## config.mk

```make
export PLATFORM = asap7
export DESIGN_NAME = instruction_fetch_unit
export DESIGN_NICKNAME = d
export VERILOG_FILES = /design/src/rtl/instruction_fetch_unit.sv
export SDC_FILE = /design/constraint.sdc
export NUM_CORES = 1
export LEC_CHECK = 0
export BUFFER_PORTS_ARGS = -buffer_cell BUFx2_ASAP7_75t_R
export CORE_MARGIN = 2.5
export CORE_UTILIZATION = 35
export CORNER = BC
export DETAILED_ROUTE_END_ITERATION = 16
export SLEW_MARGIN = 20
export SYNTH_ARGS = -nofsm -noshare
export SYNTH_HDL_FRONTEND = slang
export SYNTH_SLANG_ARGS = --single-unit
```

## constraint.sdc

```tcl
# times in ps, capacitances in fF
create_clock -name i_clk -period 550 [get_ports i_clk]
set_input_delay 55 -clock i_clk [delete_from_list [all_inputs] [get_ports i_clk]]
set_output_delay 55 -clock i_clk [all_outputs]
set_load 3 [all_outputs]
```

## src/rtl/instruction_fetch_unit.sv

```systemverilog
// instruction_fetch_unit
//   Requester side of the instruction memory read port. Holds the PC, drives
//   the memory address, captures the same-cycle read data into a small
//   prefetch FIFO and presents {pc, instr} to decode over valid/ready.
//   A redirect from execute flushes the FIFO and reloads the PC.
// Ports
//   i_clk, i_rst_n       clock, synchronous active-low reset
//   i_fetch_en           1 = fetch allowed, 0 = hold PC and let the FIFO drain
//   o_imem_addr          byte address to instruction memory (the PC register)
//   i_imem_rdata         instruction at o_imem_addr, valid the same cycle
//   o_if_valid/i_if_ready/o_if_instr/o_if_pc   decode handshake + FIFO head
//   i_redirect_valid     flush and load i_redirect_target (bits [1:0] ignored)
//   o_fifo_count         current FIFO occupancy
module instruction_fetch_unit #(
  parameter int                  ADDR_WIDTH   = 32,
  parameter int                  DATA_WIDTH   = 32,
  parameter logic [ADDR_WIDTH-1:0] RESET_VECTOR = '0,
  parameter int                  FIFO_DEPTH   = 2,
  localparam int                 PW           = $clog2(FIFO_DEPTH),
  localparam int                 CW           = $clog2(FIFO_DEPTH) + 1
) (
  input  logic                  i_clk,
  input  logic                  i_rst_n,
  input  logic                  i_fetch_en,
  output logic [ADDR_WIDTH-1:0] o_imem_addr,
  input  logic [DATA_WIDTH-1:0] i_imem_rdata,
  output logic                  o_if_valid,
  input  logic                  i_if_ready,
  output logic [DATA_WIDTH-1:0] o_if_instr,
  output logic [ADDR_WIDTH-1:0] o_if_pc,
  input  logic                  i_redirect_valid,
  input  logic [ADDR_WIDTH-1:0] i_redirect_target,
  output logic [CW-1:0]         o_fifo_count
);

  // Operating state is fully derived from count/inputs; nothing extra is stored.
  typedef enum logic [3:0] {
    S_FETCH = 4'b0001,
    S_STALL = 4'b0010,
    S_IDLE  = 4'b0100,
    S_FLUSH = 4'b1000
  } state_e;

  logic [ADDR_WIDTH-1:0] r_pc;
  logic [CW-1:0]         r_count;
  logic [PW-1:0]         r_rd_ptr;
  logic [PW-1:0]         r_wr_ptr;
  logic [ADDR_WIDTH-1:0] r_pc_mem    [FIFO_DEPTH];
  logic [DATA_WIDTH-1:0] r_instr_mem [FIFO_DEPTH];

  state_e w_state;
  logic   w_empty;
  logic   w_full;
  logic   w_pop;
  logic   w_push;

  assign w_empty = (r_count == '0);
  assign w_full  = (r_count == CW'(FIFO_DEPTH));

  // Valid is qualified by redirect so decode never consumes a doomed entry.
  assign o_if_valid = ~w_empty & ~i_redirect_valid;
  assign w_pop      = o_if_valid & i_if_ready;

  always_comb begin
    w_state = S_FETCH;
    if (i_redirect_valid)           w_state = S_FLUSH;
    else if (!i_fetch_en)           w_state = S_IDLE;
    else if (w_full && !w_pop)      w_state = S_STALL;
  end

  // A full FIFO can still accept a push when the head leaves in the same cycle.
  assign w_push = (w_state == S_FETCH);

  always_ff @(posedge i_clk) begin
    if (!i_rst_n) begin
      r_pc     <= RESET_VECTOR;
      r_count  <= '0;
      r_rd_ptr <= '0;
      r_wr_ptr <= '0;
    end else if (i_redirect_valid) begin
      r_pc     <= {i_redirect_target[ADDR_WIDTH-1:2], 2'b00};
      r_count  <= '0;
      r_rd_ptr <= '0;
      r_wr_ptr <= '0;
    end else begin
      if (w_push) begin
        r_pc     <= r_pc + ADDR_WIDTH'(4);
        r_wr_ptr <= r_wr_ptr + 1'b1;
      end
      if (w_pop)
        r_rd_ptr <= r_rd_ptr + 1'b1;
      if (w_push && !w_pop)
        r_count <= r_count + 1'b1;
      else if (!w_push && w_pop)
        r_count <= r_count - 1'b1;
    end
  end

  // Storage needs no reset: entries are only visible once count covers them.
  always_ff @(posedge i_clk) begin
    if (i_rst_n && w_push) begin
      r_pc_mem[r_wr_ptr]    <= r_pc;
      r_instr_mem[r_wr_ptr] <= i_imem_rdata;
    end
  end

  assign o_imem_addr  = r_pc;
  assign o_fifo_count = r_count;
  assign o_if_instr   = w_empty ? '0 : r_instr_mem[r_rd_ptr];
  assign o_if_pc      = w_empty ? '0 : r_pc_mem[r_rd_ptr];

endmodule

```

==> run_results.csv, run 1 <==
group,metric,value,unit
sta,max_slew_margin,0.2532,
sta,fin_crit_sh,0.7245,
logic_synthesis,synth_ff_type,"DFFHQNx1",
floorplanning,fp.dieH,23.04,um
logic_synthesis,ys_warn_count,1,
detailed_routing,wl_m2,1099,um
cells_and_area,drive_above_1_share,0.4120,
detailed_routing,antenna_left,0,
floorplanning,core,320.4,um2
detailed_routing,routed_wl,2706,um
placed_design,dp_hpwl,1909,um
detailed_routing,vias_per_cell,6.710,
cts,cts_buffers,17,
cts,clkLatencyLatePin,65,ps
cts,htree_levels,4,
sta,hold_viol_final,0,
worst_setup_path,worstPathArrival,343,ps
global_route,grt_usage,0.06075,
power,clock_power_share,0.324,
global_route,grt_pass1_vias,7045,
logic_synthesis,async_reset_ff_frac,0,
placed_design,finalWeightedCongestion,0.5246,
detailed_routing,drtIter0Drc,143,
cts,cts_setup_buffers,0,
floorplanning,io_pins,168,
power,p_per_area,9796,nW/um2
detailed_routing,wl_per_cell,2.287,um
floorplanning,die_area,531.0,um2
logic_synthesis,synth_comb_area_leader,"simple AND/OR/NAND/NOR gates",
hold_path,hp-class,"in2reg",
detailed_routing,num_vias,7938,
power,p_int,910.6,uW
logic_synthesis,yosysSeqAreaShare,0.4069,
global_route,grt_first_pass_wirelength,4020,um
detailed_routing,m4WireLength,309,um
power,switching_share,0.2983,
detailed_routing,drc_errors,0,
detailed_routing,wl_m3,1132,um
cts,clockBufferDepth,2,
cells_and_area,antenna_cells,0,
logic_synthesis,ys_ff_latch,159,
sta,fin_tns_setup,0,ps
detailed_routing,dr.pass1.iters,4,
global_route,grt_max_degree,76,
floorplanning,num_rows,66,
cells_and_area,final_util,0.4135,
sta,drv_slew,0,
worst_setup_path,endpoint_kind,"output port",
cts,cts_root_buffer,"BUFx4",
cts,cts.clk_slew.worst_paths,15,ps
logic_synthesis,synth_compound_area_frac,0.2409,
sta,fmaxAchievable,2509,MHz
logic_synthesis,synthSimpleGateAreaFrac,0.2454,
sta,tightest_slew,239.0,ps
power,power_switching,387.2,uW
logic_synthesis,yosys.area_share.adder,0,
sta,post-route-min-period,398.5,ps
cells_and_area,syn_to_final_growth,16.28,%
logic_synthesis,syn_area_per_cell,0.1247,um2
worst_setup_path,startpoint_type,"register",
placed_design,port_buffers,161,
logic_synthesis,synth_xor_area_frac,0.01280,
cells_and_area,fin_area,132.5,um2
power,pwr-share-seq,0.487,
sta,fin_worst_skew,4.833,ps
cells_and_area,final_nets,1107,
worst_setup_path,required,495,ps
worst_setup_path,crit_fanout,75,
sta,setup_violations,0,
worst_setup_path,worstSetupPathType,"reg2out",
job,cap_violations,0,
logic_synthesis,synthCells,914,
global_route,overflow,0,
sta,rsz0062_at_grt,"no",
floorplanning,start_util,0.3556,
logic_synthesis,ys_types,35,
cts,clkSinkCount,159,
logic_synthesis,syn-cell-area,113.9,um2
power,p_comb_frac,0.189,
cts,cts_tree,"done",
power,leakagePower,0.08258,uW
placed_design,post_dp_cell_area,124.2,um2
floorplanning,fp.dieW,23.04,um
power,ir_drop,2.504,mV
outcome,status,"finished clean",
layout by cell type, fill, tap and decap left out, types with 2 or more instances in the layout:
cell type	n
BUFx2	178
DFFHQNx1	158
NAND2x1	108
INVx1	101
AND2x2	77
AO21x1	72
OA211x2	64
NOR2x1	48
OA21x2	43
AOI21x1	32
OR3x1	17
AO32x1	17
BUFx10	16
AND3x1	12
AO22x1	12
XNOR2x2	8
OR4x1	8
OR2x2	7
OAI21x1	7
NOR3x1	5
BUFx3	5
OR5x1	4
AND4x1	4
AND5x1	4
TIELOx1	4
INVx5	4
OR4x2	3
OR3x2	3
OR2x4	3
AO221x1	3
CKINVDCx6p67	3
CKINVDCx8	3
AND4x2	2
OR3x4	2
CKINVDCx5p33	2
BUFx6f	2
path summary, 6_finish.rpt:
path               startpoint                 end  slack [ps]  cells past startpoint
max                  register      o_if_instr[10]         152                      3
min reg2reg   r_pc_mem[0][16]     r_pc_mem[0][16]          37                      1
min          i_imem_rdata[25]  r_instr_mem[0][25]           5                      2
max reg2reg   o_fifo_count[0]     r_pc_mem[1][20]         241                      5
power by group through the flow:
stage                     clock network, uW  logic (uW)  registers, uW
after CTS                               428         245            633
after global placement                    0         241            646
after global routing                    444         260            636
final                                   421         245            632
after floorplan                           0         211            635
after detailed placement                  0         243            646
layout make-up:
class / instances / area [um2]
Tie cell: 4 / 0.1750
Sequential cell: 159 / 46.39
Clock inverter: 15 / 3.674
Multi-Input combinational cell: 570 / 56.91
Tap cell: 132 / 3.849
Inverter: 101 / 4.418
Fill cell: 1673 / 188.0
Timing Repair Buffer: 185 / 13.71
Clock buffer: 17 / 3.368
routing by layer:
| layer | GRT usage | vias to the layer above | share of wire |
|---|---|---|---|
| M1 | - | 3282 | - |
| M2 | 0.1310 | 4201 | 0.41 |
| M3 | 0.1030 | 357 | 0.42 |
| M4 | 0.03933 | 98 | 0.11 |
| M5 | 0.02777 | 0 | 0.061 |
| M6 | 0 | 0 | 0 |
| M7 | 0 | - | 0 |
cells by family after synthesis:
| kind of cell | after synthesis |
|---|---|
| AO/OA/AOI/OAI | 254 |
| XOR/XNOR | 9 |
| buffers and inverters | 184 |
| flip-flops | 159 |
| other | 1 |
| AND/OR/NAND/NOR | 307 |
through the flow:
| stage | cells | power [uW] | setup WS (ps) | hold WS (ps) |
|---|---|---|---|---|
| floorplan | 917 | 846.2 | 328.4 | 36.53 |
| global placement | 1134 | 887.4 | 188.3 | 37.31 |
| detailed placement | 1134 | 888.9 | 188.9 | 37.55 |
| CTS | 1172 | 1306 | 186.2 | 0.03346 |
| global route | 1183 | 1340 | 133.0 | 0.002970 |
| finish | 1183 | 1298 | 151.5 | 4.534 |
registers in the layout, indices dropped and copies added (netlist names), named ones only:
signal	cells
o_fifo_count	2
o_imem_addr	30
r_instr_mem	64
r_pc_mem	60
r_rd_ptr	1
r_wr_ptr	1
cells in the mapped netlist (4+ instances only):
master    count  area (um2)
AO22x1       12       1.575
AND5x1        4      0.4666
AND2x2       77       6.736
AOI21x1      32       3.732
AND4x1        6      0.6124
DFFHQNx1    159       46.36
AO32x1       17       1.983
AO21x1       72       6.299
OR5x1         4      0.4666
NAND2x1     108       9.448
NOR2x1       48       4.199
NOR3x1        5      0.8019
OA211x2      64       7.465
BUFx2        78       5.686
AND3x1       12       1.050
OR3x1        17       1.487
OR2x2         7      0.6124
OA21x2       43       4.389
OR4x1         8      0.8165
XNOR2x2       8       1.283
INVx1       101       4.418
OAI21x1       7      0.8165
worst max-delay path, stage by stage, from the launching register on:
cell	delay, ps
DFFHQNx3	103
BUFx6f	52
OA211x2	39
BUFx2	18
timing repair:
action | CTS | global route
hold endpoints to repair | 6 | 11
gates resized for setup | 0 | 0
hold buffers | 6 | 11
Note: power is estimated with default switching activity, not from simulation.
==> run 2, diff against run 1 <==
Clock period 550 ps to 380 ps, I/O delays scaled along.
==> run 2 against run 1 <==
Count of clock-buffer cells in the layout stayed put. Register-to-register slack worse by 120 ps. Sequential share of layout area is 1.6 points lower. First-iteration DRC count is 14% higher. Sequential power is 45% higher. Final cell count is 7.4% higher. Power is 46% higher.
==> run_results.csv, run 2 (synthesis results as in run 1) <==
group,metric,value,unit
outcome,status,"finished clean",
detailed_routing,drtIter0Drc,163,
detailed_routing,num_vias,8395,
sta,tightest_slew,113.3,ps
floorplanning,core,320.4,um2
power,p_per_area,13680,nW/um2
floorplanning,num_rows,66,
power,power_switching,567.4,uW
floorplanning,start_util,0.3556,
power,switching_share,0.2990,
power,leakagePower,0.08727,uW
cells_and_area,antenna_cells,0,
cells_and_area,final_nets,1194,
global_route,overflow,0,
placed_design,dp_hpwl,2019,um
power,clock_power_share,0.321,
sta,drv_slew,0,
sta,hold_viol_final,0,
cts,cts_root_buffer,"BUFx4",
detailed_routing,m4WireLength,324,um
cells_and_area,drive_above_1_share,0.4569,
floorplanning,fp.dieW,23.04,um
global_route,grt_max_degree,47,
hold_path,worstHoldStart,"i_redirect_target[10]",
power,p_int,1330,uW
global_route,grt_usage,0.06442,
sta,setup_violations,0,
placed_design,port_buffers,161,
worst_setup_path,ff2ff_path_depth,6,
sta,post-route-min-period,291.5,ps
sta,rsz0062_at_grt,"no",
cts,clkSinkCount,159,
cts,clockBufferDepth,2,
detailed_routing,drc_errors,0,
sta,max_slew_margin,0.6461,
detailed_routing,routed_wl,2839,um
floorplanning,die_area,531.0,um2
job,cap_violations,0,
sta,fin_tns_setup,0,ps
hold_path,hp-class,"in2reg",
cts,htree_levels,4,
detailed_routing,wl_m2,1152,um
cells_and_area,multiInputGateArea,56.91,um2
detailed_routing,vias_per_cell,6.610,
sta,fin_crit_sh,0.7670,
power,pwr-share-seq,0.482,
floorplanning,fp.dieH,23.04,um
sta,fmaxAchievable,3431,MHz
cts,clkLatencyLatePin,65,ps
cts,cts_tree,"done",
worst_setup_path,rr_startpoint,"o_fifo_count[0]",
worst_setup_path,worstSetupPathType,"reg2out",
placed_design,finalWeightedCongestion,0.5341,
power,ir_drop,3.841,mV
sta,fin_worst_skew,4.762,ps
detailed_routing,wl_per_cell,2.235,um
detailed_routing,antenna_left,0,
cells_and_area,nFillCells,1663,
floorplanning,io_pins,168,
global_route,grt_first_pass_wirelength,4324,um
cells_and_area,regMostFlops,"r_instr_mem",
global_route,grt_pass1_vias,7768,
cells_and_area,syn_to_final_growth,21.75,%
worst_setup_path,required,342,ps
cells_and_area,seq_area,46.39,um2
cells_and_area,final_cell_mix,"BUFx2, DFFHQNx1, NAND2x1",
cts,cts_buffers,17,
cts,cts.clk_slew.worst_paths,14,ps
detailed_routing,wl_m3,1233,um
worst_setup_path,crit_fanout,38,
cells_and_area,layout_commonest_cell,"BUFx2",
cts,post_cts_resized,0,
worst_setup_path,worstPathArrival,253,ps
hold_path,whs_endpoint,"o_imem_addr[10]",
worst_setup_path,r2r_setup_slack,121,ps
power,p_comb_frac,0.198,
worst_setup_path,startpoint_type,"register",
worst_setup_path,endpoint_kind,"output port",
hold_path,holdPathStages,4,
detailed_routing,dr.pass1.iters,4,
worst_setup_path,reg2reg_to,"r_pc_mem[0][4]",
power,total_power,1898,uW
cells_and_area,largest_reg_flops,64,
[run 2: cell types whose count changed in the layout (fill, tap and decap cells not counted), sizes merged]
| cell | delta |
|---|---|
| INV | +2 |
| BUF | +87 |
| CKINVDC | -2 |
[run 2: how the worst max path moves through the flow]
stage                                start                 end  slack (ps)  cells past startpoint
after floorplan            o_imem_addr[12]     o_imem_addr[16]         158                      7
after global placement    i_redirect_valid      r_pc_mem[0][8]         108                      7
after detailed placement  i_redirect_valid  r_instr_mem[1][26]         108                      7
after CTS                         register         o_if_pc[19]          85                      4
after global routing              register      o_if_instr[29]          80                      4
final                             register      o_if_instr[29]          89                      3
[run 2: worst max-delay path, stage by stage (launching register included)]
cell,delay [ps]
DFFHQNx3,80
BUFx6f,36
OA211x2,35
BUFx2,18
[run 2: cell type report]
cell class	instances	share of cell area
multi-input cells	570	0.4102
flip-flops and latches	159	0.3344
repair buffers	272	0.1467
inverters	101	0.03184
well taps	132	0.02775
clock buffers	17	0.02428
clock inverters	15	0.02354
tie cells	4	0.001261
[run 2: metrics by stage]
step	instance area [um2]	utilization	cells	hold WS [ps]	setup WS, ps
after floorplan	114.1	-	917	36.53	158.4
after global placement	125.2	0.3906	1143	37.29	108.3
after detailed placement	125.2	0.3906	1143	37.55	107.9
after CTS	138.7	0.4329	1270	4.211	84.68
after global routing	138.7	0.4329	1270	2.635	80.03
final	138.7	0.4329	1270	6.744	88.53
[run 2: metal layers]
layer | global-route usage | vias up | share of wire
M2 | 0.1409 | 4417 | 0.41
M6 | 0 | 0 | 0
M5 | 0.02260 | 0 | 0.045
M4 | 0.03686 | 101 | 0.11
M7 | 0 | - | 0
M1 | - | 3457 | -
M3 | 0.1164 | 420 | 0.43
[run 2: power groups by stage]
stage / Clock, uW / Sequential [uW] / Combinational, uW
finish: 609 / 914 / 375
global placement: 0 / 934 / 351
floorplan: 0 / 919 / 305
CTS: 620 / 915 / 378
global route: 642 / 921 / 397
detailed placement: 0 / 935 / 353
[run 2: repair_timing]
item | in CTS | in global routing
endpoints found under the hold margin | 92 | 0
hold buffers | 95 | 0
setup buffers | 0 | 0
==> run 3, diff against run 2 <==
Clock period 380 ps to 240 ps, I/O delays scaled along.
==> run 3 against run 2 <==
The flow now finishes with violations (setup timing). Register-to-register slack worse by 120 ps. Count of clock-buffer cells in the layout increased by 8. First-iteration DRC count down 8.0%. Via count increased by 9.4%. Sequential share of layout area shrank 2.5 points. Worst setup slack lost 89 ps. Non-clock buffer count grew 109. Global-route usage increased by 0.25 points. Power grew 69%.
==> run_results.csv, run 3 (synthesis results as in run 1) <==
group,metric,value,unit
cells_and_area,nFillCells,1647,
floorplanning,core,320.4,um2
global_route,overflow,0,
power,leakagePower,0.1032,uW
global_route,grt_usage,0.06689,
detailed_routing,vias_per_cell,6.663,
worst_setup_path,worstSetupPathType,"reg2reg",
sta,fin_tns_setup,-1.095,ps
power,total_power,3207,uW
placed_design,dp_hpwl,2061,um
outcome,violations,"setup timing",
worst_setup_path,crit_start,"o_fifo_count[0]",
detailed_routing,num_vias,9188,
hold_path,worstHoldStart,"i_redirect_target[10]",
cts,cts_tree,"done",
floorplanning,start_util,0.3556,
job,cap_violations,0,
floorplanning,fp.dieH,23.04,um
floorplanning,io_pins,168,
cells_and_area,syn_to_final_growth,31.82,%
sta,drv_slew,0,
hold_path,hp-class,"in2reg",
sta,max_slew_margin,0.6298,
global_route,grt_pass1_vias,8441,
sta,fmaxAchievable,4152,MHz
outcome,status,"complete, but fails checks",
cts,htree_levels,4,
power,p_per_area,21350,nW/um2
placed_design,port_buffers,161,
worst_setup_path,worstPathArrival,298,ps
floorplanning,fp.dieW,23.04,um
detailed_routing,drtIter0Drc,150,
floorplanning,die_area,531.0,um2
cells_and_area,antenna_cells,0,
sta,finalWorstSetupSlack,-0.8430,ps
worst_setup_path,startpoint_type,"register",
sta,fin_crit_sh,1.004,
sta,tightest_slew,118.5,ps
worst_setup_path,r2r_setup_slack,-0.8,ps
global_route,grt_first_pass_wirelength,4500,um
sta,setup_violations,2,
cts,clkSinkCount,159,
global_route,grt_max_degree,46,
cts,cts_buffers,17,
cells_and_area,regMostFlops,"r_instr_mem",
detailed_routing,routed_wl,3044,um
worst_setup_path,crit_fanout,38,
cts,clkLatencyLatePin,64,ps
power,ir_drop,7.163,mV
placed_design,finalWeightedCongestion,0.5325,
cts,cts.clk_slew.worst_paths,15,ps
cells_and_area,final_cell_mix,"BUFx2, DFFHQNx1, INVx1, NAND2x1, AND2x2",
floorplanning,num_rows,66,
sta,post-route-min-period,240.8,ps
sta,worst_hold_slack,7.760,ps
worst_setup_path,rr_startpoint,"o_fifo_count[0]",
sta,hold_viol_final,0,
worst_setup_path,required,298,ps
detailed_routing,wl_per_cell,2.207,um
sta,rsz0062_at_grt,"yes",
cells_and_area,largest_reg_flops,64,
cells_and_area,drive_above_1_share,0.5116,
cells_and_area,layout_commonest_cell,"BUFx2",
detailed_routing,antenna_left,0,
cells_and_area,final_nets,1303,
cts,cts_root_buffer,"BUFx4",
worst_setup_path,endpoint_kind,"register",
detailed_routing,dr.pass1.iters,4,
cts,clockBufferDepth,2,
detailed_routing,drc_errors,0,
sta,fin_worst_skew,4.584,ps
-- run 3: changes by cell type in the layout (fill, tap and decap cells not counted), sizes merged --
cell | before | now
BUF | 289 | 406
CKINVDC | 7 | 0
INV | 109 | 108
-- run 3: repair_timing --
action	4_1_cts	5_1_grt
gates cloned	2	5
gates resized for setup	21	57
setup buffers	4	2
endpoints found under the hold margin	97	0
hold buffers	161	0
pin swaps	5	10
setup endpoints to repair	63	59
-- run 3: layer usage --
layer | wire length (um) | global-route usage | vias up
M3 | 1372 | 0.1266 | 474
M2 | 1218 | 0.1454 | 4945
M7 | 0 | 0 | -
M6 | 0 | 0 | 0
M1 | - | - | 3675
M5 | 129 | 0.02260 | 0
M4 | 323 | 0.03272 | 94
-- run 3: worst max-delay path: stages (launching register included) --
cell and delay (ps):
DFFHQNx2 44, BUFx3 19, INVx1 12, AO211x2 25, AND4x2 36, BUFx6f 21
NOR2x1 15, AO21x1 18, BUFx2 14
-- run 3: report_power, final --
group	total (uW)	internal, uW	leakage [uW]	switching (uW)
clock	1070	639	0.00562	428
sequential	1430	1320	0.0250	116
combinational	705	402	0.0725	303
total	3210	2360	0.103	847
-- run 3: per-stage QoR --
stage	area (um2)	setup WS [ps]	util	cells
CTS	147.3	0.9550	0.4596	1372
detailed placement	127.9	26.43	0.3990	1173
finish	150.2	-0.8430	0.4687	1379
global route	150.2	-6.172	0.4687	1379
floorplan	114.1	18.37	-	917
global placement	127.9	26.55	0.3990	1173
-- run 3: cell type report --
cell class / instances / area [um2] / share of cell area
clock inverters: 7 / 0.6998 / 0.004659
multi-input cells: 570 / 57.31 / 0.3816
clock buffers: 25 / 5.293 / 0.03524
tie cells: 4 / 0.1750 / 0.001165
repair buffers: 381 / 32.03 / 0.2133
well taps: 132 / 3.849 / 0.02563
inverters: 101 / 4.418 / 0.02941
flip-flops and latches: 159 / 46.42 / 0.3091
-- run 3: final timing paths --
kind         cells past startpoint                 end
max                              8  r_instr_mem[0][16]
min                              5     o_imem_addr[10]
max reg2reg                      8  r_instr_mem[0][16]
min reg2reg                      1     r_pc_mem[0][27]
